File: src/rtl/mem_access_ctrl.sv
// Pushbutton/switch front-end for the 32x4 board memory: debounced single-shot writes plus a timed address scan.
// All outputs registered; press is seen DEBOUNCE_CYCLES+2 cycles after key_n settles low.
module mem_access_ctrl #(
  parameter int DEBOUNCE_CYCLES = 500000,
  parameter int SCAN_PERIOD     = 50000000,
  parameter int ADDR_W          = 5,
  parameter int DATA_W          = 4
) (
  input  logic              clk,
  input  logic              rst_n,
  input  logic              key_n,
  input  logic [ADDR_W-1:0] sw_addr,
  input  logic [DATA_W-1:0] sw_data,
  input  logic              sw_we,
  input  logic              scan_en,
  output logic [ADDR_W-1:0] mem_addr,
  output logic [DATA_W-1:0] mem_din,
  output logic              mem_we,
  output logic              busy,
  output logic              scan_active
);

  localparam int CNT_W = $clog2(DEBOUNCE_CYCLES + 1);
  localparam int TMR_W = $clog2(SCAN_PERIOD + 1);

  typedef enum logic [2:0] {
    S_IDLE, S_WRITE, S_WAIT_REL, S_SCAN, S_SCAN_PAUSE
  } state_t;

  state_t            state_q, state_d;
  logic              sync1_q, sync1_d, sync2_q, sync2_d;
  logic              vld1_q, vld1_d, vld2_q, vld2_d;
  logic              arm_q, arm_d;
  logic              deb_q, deb_d;
  logic [CNT_W-1:0]  cnt_q, cnt_d;
  logic              press_q, press_d;
  logic [TMR_W-1:0]  timer_q, timer_d;
  logic [ADDR_W-1:0] mem_addr_q, mem_addr_d;
  logic [DATA_W-1:0] mem_din_q, mem_din_d;
  logic              mem_we_q, mem_we_d;
  logic              busy_q, busy_d;
  logic              scan_active_q, scan_active_d;
  logic              differ;

  always_comb begin
    sync1_d = key_n;
    sync2_d = sync1_q;
    vld1_d  = 1'b1;
    vld2_d  = vld1_q;
    // A key held through reset must be seen released before it can press.
    arm_d   = arm_q | (vld2_q & sync2_q);
    differ  = (sync2_q != deb_q);
    deb_d   = deb_q;
    cnt_d   = '0;
    press_d = 1'b0;
    if (differ) begin
      if (cnt_q == CNT_W'(DEBOUNCE_CYCLES - 1)) begin
        deb_d   = ~deb_q;
        press_d = deb_q & arm_q;
      end else begin
        cnt_d = cnt_q + 1'b1;
      end
    end

    state_d    = state_q;
    timer_d    = timer_q;
    mem_addr_d = mem_addr_q;
    mem_din_d  = mem_din_q;
    mem_we_d   = 1'b0;
    case (state_q)
      S_IDLE: begin
        if (scan_en) begin
          state_d = S_SCAN;
          timer_d = '0;
        end else if (press_q && sw_we) begin
          state_d  = S_WRITE;
          mem_we_d = 1'b1;
        end else if (press_q) begin
          state_d = S_WAIT_REL;
        end else begin
          mem_addr_d = sw_addr;
          mem_din_d  = sw_data;
        end
      end
      S_WRITE:    state_d = S_WAIT_REL;
      S_WAIT_REL: if (deb_q) state_d = S_IDLE;
      S_SCAN: begin
        if (!scan_en) begin
          state_d = S_IDLE;
        end else if (press_q) begin
          state_d = S_SCAN_PAUSE;
        end else if (timer_q == TMR_W'(SCAN_PERIOD - 1)) begin
          timer_d    = '0;
          mem_addr_d = mem_addr_q + 1'b1;
        end else begin
          timer_d = timer_q + 1'b1;
        end
      end
      S_SCAN_PAUSE: begin
        if (!scan_en)     state_d = S_IDLE;
        else if (press_q) state_d = S_SCAN;
      end
      default: state_d = S_IDLE;
    endcase
    busy_d        = (state_d == S_WRITE) || (state_d == S_WAIT_REL);
    scan_active_d = (state_d == S_SCAN) || (state_d == S_SCAN_PAUSE);
  end

  always_ff @(posedge clk or negedge rst_n) begin
    if (!rst_n) begin
      state_q       <= S_IDLE;
      sync1_q       <= 1'b1;
      sync2_q       <= 1'b1;
      vld1_q        <= 1'b0;
      vld2_q        <= 1'b0;
      arm_q         <= 1'b0;
      deb_q         <= 1'b1;
      cnt_q         <= '0;
      press_q       <= 1'b0;
      timer_q       <= '0;
      mem_addr_q    <= '0;
      mem_din_q     <= '0;
      mem_we_q      <= 1'b0;
      busy_q        <= 1'b0;
      scan_active_q <= 1'b0;
    end else begin
      state_q       <= state_d;
      sync1_q       <= sync1_d;
      sync2_q       <= sync2_d;
      vld1_q        <= vld1_d;
      vld2_q        <= vld2_d;
      arm_q         <= arm_d;
      deb_q         <= deb_d;
      cnt_q         <= cnt_d;
      press_q       <= press_d;
      timer_q       <= timer_d;
      mem_addr_q    <= mem_addr_d;
      mem_din_q     <= mem_din_d;
      mem_we_q      <= mem_we_d;
      busy_q        <= busy_d;
      scan_active_q <= scan_active_d;
    end
  end

  assign mem_addr    = mem_addr_q;
  assign mem_din     = mem_din_q;
  assign mem_we      = mem_we_q;
  assign busy        = busy_q;
  assign scan_active = scan_active_q;

endmodule

File: config.mk
export PLATFORM = ihp-sg13g2
export DESIGN_NAME = mem_access_ctrl
export DESIGN_NICKNAME = d
export VERILOG_FILES = /design/src/rtl/mem_access_ctrl.sv
export SDC_FILE = /design/constraint.sdc
export NUM_CORES = 1
export LEC_CHECK = 0
export BUFFER_PORTS_ARGS = -buffer_cell sg13g2_buf_2
export CAP_MARGIN = 10
export CORE_MARGIN = 17
export CORE_UTILIZATION = 50
export DETAILED_ROUTE_END_ITERATION = 8
export HOLD_SLACK_MARGIN = 0.06
export PLACE_DENSITY = 0.7
export RECOVER_POWER = 25
export SLEW_MARGIN = 40
export SYNTH_ARGS = -nofsm -noshare
export SYNTH_HDL_FRONTEND = slang
export SYNTH_SLANG_ARGS = --single-unit
File: constraint.sdc
create_clock -name clk -period 2.3 [get_ports clk]
set_input_delay 0.23 -clock clk [delete_from_list [all_inputs] [get_ports clk]]
set_output_delay 0.23 -clock clk [all_outputs]
set_load 0.05 [all_outputs]
==> impl_results.md, run 1 <==
* Status: finished, violations left
* Failing checks: max-fanout violations
* Max-slew headroom at 0.866
* Final Critical Period at 1.41 ns
* Hold WC Path Type: in -> reg
* # Taps at 0
* Post-synthesis sequential area ratio at 0.522
* Wirelength per Cell at 22.7 um
* Die Height at 146 um
* Largest net degree at the start of global routing at 17
* Fmax at 708 MHz
* Multi-input logic area at 2790 sq um
* Ant. Diodes at 0
* Die X at 146 um
* Longest Clk Path Bufs at 2
* Max-fanout violation count at 1
* Mapped Cells at 366
* Metal4 global-route usage at 0
* Syn nets at 380
* Setup TNS at 0 ns
* Fin crit share at 0.615
* Starting Density at 0.513
* Rows at 29
* # port buffers at 25
* Syn Std Cell Area at 6290 sq um
* Area of the die at 21400 sq um
* Min-Delay Path Depth at 2
* DR vias/cell at 6.43
* Clk root buf: buf_4
* DRT Pass-1 Iters at 4
* Proportion of layout cells with a drive suffix above 1 at 0.110
* Final setup viols at 0
* YS warnings at 1
* Remaining DRCs at 0
* Kind of critical path: reg -> reg
* Fin nets at 431
* Clock latency at the later pin of the worst-skew pair at 0.33 ns
* Global-route wire length before repair at 16700 um
* Grt total ovfl at 0
* CP Max Fanout at 6
* CTS Sinks at 67
* Fin. Hold Viols at 0
* Peak supply drop at 7.40 mV
* Crit path required time at 2.51 ns
* Critical path capture point type: flip-flop
* R2r endpoint: mem_addr[2]
* Worst reg2reg setup slack at 0.89 ns
* Initial antenna violation count at 0
* Worst-margin pin slew at 0.336 ns
* 1st-iter DRT viols at 160
* Detailed Route WL at 9710 um
* Syn Area/Cell at 17.2 sq um
* Vias in the first global route at 2819
* GRT Overall Usage at 0.0672
* Leakage at 0.361 uW
* R2R Path Start: timer_q[20]
* Fill count at 655
* DP Worst Slack at 0.870 ns
* Routed Antenna Nets at 0
* Flops & latches, synth at 67
* Fin. max-slew vios at 0
* PnR worst setup slack at 0.887 ns
* Max-Cap Viols at 0
* HP Start: sw_data[1]
* Core Region at 12300 sq um
* Clk_skew at 0.00427 ns
* I/O pin total at 26
* Tot Pwr at 3300 uW
* Detailed-route via count at 2753
* Worst Hold Endpoint: mem_din[1]
* CTS Buf Count at 17
* P&R area growth vs syn at 11.8%
* FF+latch area at 3280 sq um
* CP arrival at 1.63 ns
* CTS tree: built
* Metal3 usage at 0.103
* RSZ-0062 raised after global routing: false
* GP Congestion at 0.443
* CP Launch Type: flip-flop
* H-Tree Depth at 4
* Primary FF master, synth: dfrbpq_1
* Number of distinct library cells after synthesis at 30
* Pwr/cell area at 470 nW/um^2
* DP HPWL at 7130 um
* Critical Path Start: timer_q[20]
* Clock slew at reported path FFs at 0.03 ns
* Reg2Reg Depth at 5
* GR peak layer: Metal2
* Metal2 usage at 0.174
how the worst max path moves through the flow:
stage                       end  slack, ns
finish              mem_addr[2]       0.89
global route        mem_addr[3]       0.73
CTS                 mem_addr[2]       0.87
detailed placement  mem_addr[2]       0.87
global placement    mem_addr[3]       0.95
floorplan            timer_q[5]       1.08
worst max-delay path, cell delays in order (launching register included):
cell and delay [ns]:
dfrbpq_1 0.23, nand4_1 0.26, nor4_2 0.21, nand4_1 0.30
a221oi_1 0.22, o21ai_1 0.08
layer usage:
metal   wire, um  share of wire
Metal5         0              0
Metal4       297          0.031
Metal3      4240           0.44
Metal2      5180           0.53
flip-flops by register name, indices dropped and copies added, names as in the netlist, 3 cells and up:
register and cells:
timer_q 26, cnt_q 19, mem_addr 5, mem_din 4, state_q 3
what timing repair did:
item	in CTS	in global routing
setup endpoints to repair	0	0
resized for setup	0	0
hold buffers	1	1
setup buffers	0	0
endpoints found under the hold margin	1	1
cell usage after synthesis (6+ instances only):
cell type | instances | area (sq um)
nor2_1 | 46 | 334
mux2_1 | 6 | 109
inv_1 | 14 | 76.2
a21oi_1 | 6 | 54.4
nor3_1 | 21 | 191
xor2_1 | 15 | 218
o21ai_1 | 17 | 154
buf_2 | 6 | 54.4
nand3_1 | 22 | 200
buf_1 | 10 | 72.6
nand2b_1 | 7 | 63.5
dfrbpq_1 | 67 | 3280
nand4_1 | 24 | 261
xnor2_1 | 21 | 305
nor4_1 | 11 | 120
and4_1 | 10 | 145
nand2_1 | 26 | 189
cells in the final DEF, fill, tap and decap left out, drive strengths merged, types with 10 or more instances in the layout:
cell,netlist,routed
buf,16,63
inv,14,27
xnor2,21,21
nand4,24,24
xor2,15,15
nand2,26,26
nor2,47,47
and4,10,10
o21ai,17,17
nor4,14,14
nand3,22,22
nor3,23,23
dfrbpq,67,67
where the power goes:
group | switching [uW] | internal (uW)
clock network | 331 | 540
logic | 392 | 194
registers | 82.9 | 1760
stage by stage:
step                 util  area [sq um]  cells  hold slack (ns)
floorplan               -          6290    366            0.184
CTS                 0.573          7020    427           0.0702
global placement    0.534          6540    396            0.186
global route        0.573          7030    428           0.0642
finish              0.573          7030    428           0.0879
detailed placement  0.534          6540    396            0.184
logic make-up (layout without fill, tap and decap cells):
| kind of cell | count (synthesis) | count (layout) | synth area share |
|---|---|---|---|
| simple gates | 194 | 194 | 0.291 |
| flops | 67 | 67 | 0.522 |
| xor+xnor | 36 | 36 | 0.0831 |
| compound gates | 32 | 32 | 0.0525 |
| buf+inv | 30 | 92 | 0.0323 |
| mux | 6 | 6 | 0.0173 |
| other cells | 1 | 1 | 0.00115 |
area by class of cell:
type | count | area share
clock buffer | 17 | 0.0557
inverter | 14 | 0.0108
tie | 1 | 0.00103
sequential | 67 | 0.467
multi-input combinational | 268 | 0.397
clock inverter | 13 | 0.0101
timing repair buffer | 48 | 0.0581
No activity file was read; power rests on OpenSTA's default activity.
==> run 2, diff against run 1 <==
--- a/config.mk
+++ b/config.mk
@@ -11,7 +11,7 @@
 export CORE_UTILIZATION = 50
 export DETAILED_ROUTE_END_ITERATION = 8
 export HOLD_SLACK_MARGIN = 0.06
-export PLACE_DENSITY = 0.7
+export PLACE_DENSITY = 0.73
 export RECOVER_POWER = 25
 export SLEW_MARGIN = 40
 export SYNTH_ARGS = -nofsm -noshare
==> constraint.sdc (replaced) <==
create_clock -name clk -period 1.22 [get_ports clk]
set_input_delay 0.122 -clock clk [delete_from_list [all_inputs] [get_ports clk]]
set_output_delay 0.122 -clock clk [all_outputs]
set_load 0.05 [all_outputs]
==> impl_results.md, run 2 (synthesized netlist as in run 1, its figures left out) <==
* Die X at 146 um
* Post-placement cell count at 439
* Fin. max-slew vios at 0
* DP Worst Slack at -0.0255 ns
* PnR worst setup slack at 0.0231 ns
* Starting Density at 0.513
* Max-slew headroom at 0.911
* DRT Pass-1 Iters at 4
* Fill count at 612
* DR vias/cell at 6.15
* Vias in the first global route at 3076
* Wirelength per Cell at 21.5 um
* Final setup viols at 0
* Detailed Route WL at 10800 um
* Clk_skew at 0.00500 ns
* Proportion of layout cells with a drive suffix above 1 at 0.157
* Switching share of power at 0.248
* Longest Clk Path Bufs at 2
* Critical path capture point type: flip-flop
* Reg power frac at 0.537
* Most common cell after layout, fill and taps aside: buf_1
* Crit path required time at 1.42 ns
* # port buffers at 25
* Clock latency at the later pin of the worst-skew pair at 0.33 ns
* Ant. Diodes at 0
* DP HPWL at 7620 um
* Remaining DRCs at 0
* CTS tree: built
* Final Critical Period at 1.20 ns
* H-Tree Depth at 4
* Pwr/cell area at 825 nW/um^2
* Fin crit share at 0.981
* Grt total ovfl at 0
* Fmax at 835 MHz
* Initial antenna violation count at 0
* Most frequent cells in the layout: buf_1 (75), dfrbpq_1 (58), nor2_1 (46)
* Die Height at 146 um
* Area of the die at 21400 sq um
* Top routing layer in use: Metal5
* CP Max Fanout at 5
* Metal2 wire length at 5610 um
* Worst-margin pin slew at 0.223 ns
* CTS Sinks at 67
* Routed Antenna Nets at 0
* Clk pwr share at 0.256
* Internal Power at 4860 uW
* 1st-iter DRT viols at 197
* Failing checks: max-fanout violations
* Hold WC Path Type: reg -> reg
* Fin nets at 505
* GRT Overall Usage at 0.0715
* Wire length on Metal4 at 351 um
* Peak supply drop at 10.8 mV
* Largest net degree at the start of global routing at 17
* Comb pwr share at 0.207
* GP Congestion at 0.445
* CTS Buf Count at 17
* Rows at 29
* Core Region at 12300 sq um
* Clock slew at reported path FFs at 0.03 ns
* Fin. Hold Viols at 0
* Reg with most FFs: timer_q
* Global-route wire length before repair at 17600 um
* Switching power at 1600 uW
* Clk root buf: buf_4
* Max-fanout violation count at 1
* Detailed-route via count at 3088
* Non-Filler Instances at 502
* Max-Cap Viols at 0
* Wire length on Metal3 at 4820 um
* # Taps at 0
* Leakage at 0.322 uW
* I/O pin total at 26
* CP Launch Type: flip-flop
* Kind of critical path: reg -> reg
* RSZ-0062 raised after global routing: true
* CP arrival at 1.40 ns
* P&R area growth vs syn at 24.5%
* Status: finished, violations left
* Max FFs per register at 26
run 2: repair_timing:
action                     4_1_cts  5_1_grt
setup buffers                    2       18
setup endpoints to repair        5       29
hold endpoints to repair        14        0
gates resized for setup          1       24
hold buffers                    13        0
pin swaps                        2       24
run 2: power groups by stage:
stage          Combinational [uW]  Sequential [uW]  Clock [uW]
3_3_place_gp                 1240             3490           0
6_report                     1330             3470        1650
4_1_cts                      1290             3460        1680
3_5_place_dp                 1260             3490           0
2_1_floorplan                 514             3770           0
5_1_grt                      1440             3490        1800
run 2: routing by layer:
metal	up-vias	global-route usage
Metal1	1612	-
Metal2	1396	0.175
Metal3	76	0.116
Metal4	4	0.00151
Metal5	-	0
run 2: path summary, 6_finish.rpt:
path	start	end	slack (ns)	cells after the start
min reg2reg	vld1_q	vld2_q	0.20	0
min in group asynchronous	rst_n	timer_q[12]	0.44	2
min	vld1_q	vld2_q	0.20	0
max	timer_q[7]	mem_addr[0]	0.02	7
max in group asynchronous	rst_n	cnt_q[17]	0.27	4
max reg2reg	timer_q[7]	mem_addr[0]	0.02	7
run 2: cell type report:
class                           instances  area (sq um)  share of cell area
Tie cell                                1          7.26            0.000927
Timing Repair Buffer                  122          1110               0.142
Clock buffer                           17           392              0.0501
Inverter                               14          76.2             0.00974
Clock inverter                         13          70.8             0.00904
Multi-Input combinational cell        268          2870               0.367
Sequential cell                        67          3300               0.422
run 2: worst max-delay path, cell delays in order, from the launching register on:
cell,delay [ns]
dfrbpq_1,0.20
or3_1,0.16
nor4_2,0.17
nand4_1,0.17
buf_2,0.14
buf_1,0.08
nand3_1,0.05
nand3_1,0.10
run 2: per-stage QoR:
stage          TNS [ns]  total power (uW)  hold slack [ns]  area [sq um]  utilization
4_1_cts               0              6430            0.201          7610        0.621
5_1_grt          -0.737              6730            0.205          7830        0.638
6_report              0              6460            0.199          7830        0.638
2_1_floorplan         0              4280            0.173          6300            -
3_5_place_dp    -0.0547              4750            0.188          6920        0.565
3_3_place_gp          0              4730            0.187          6920        0.565
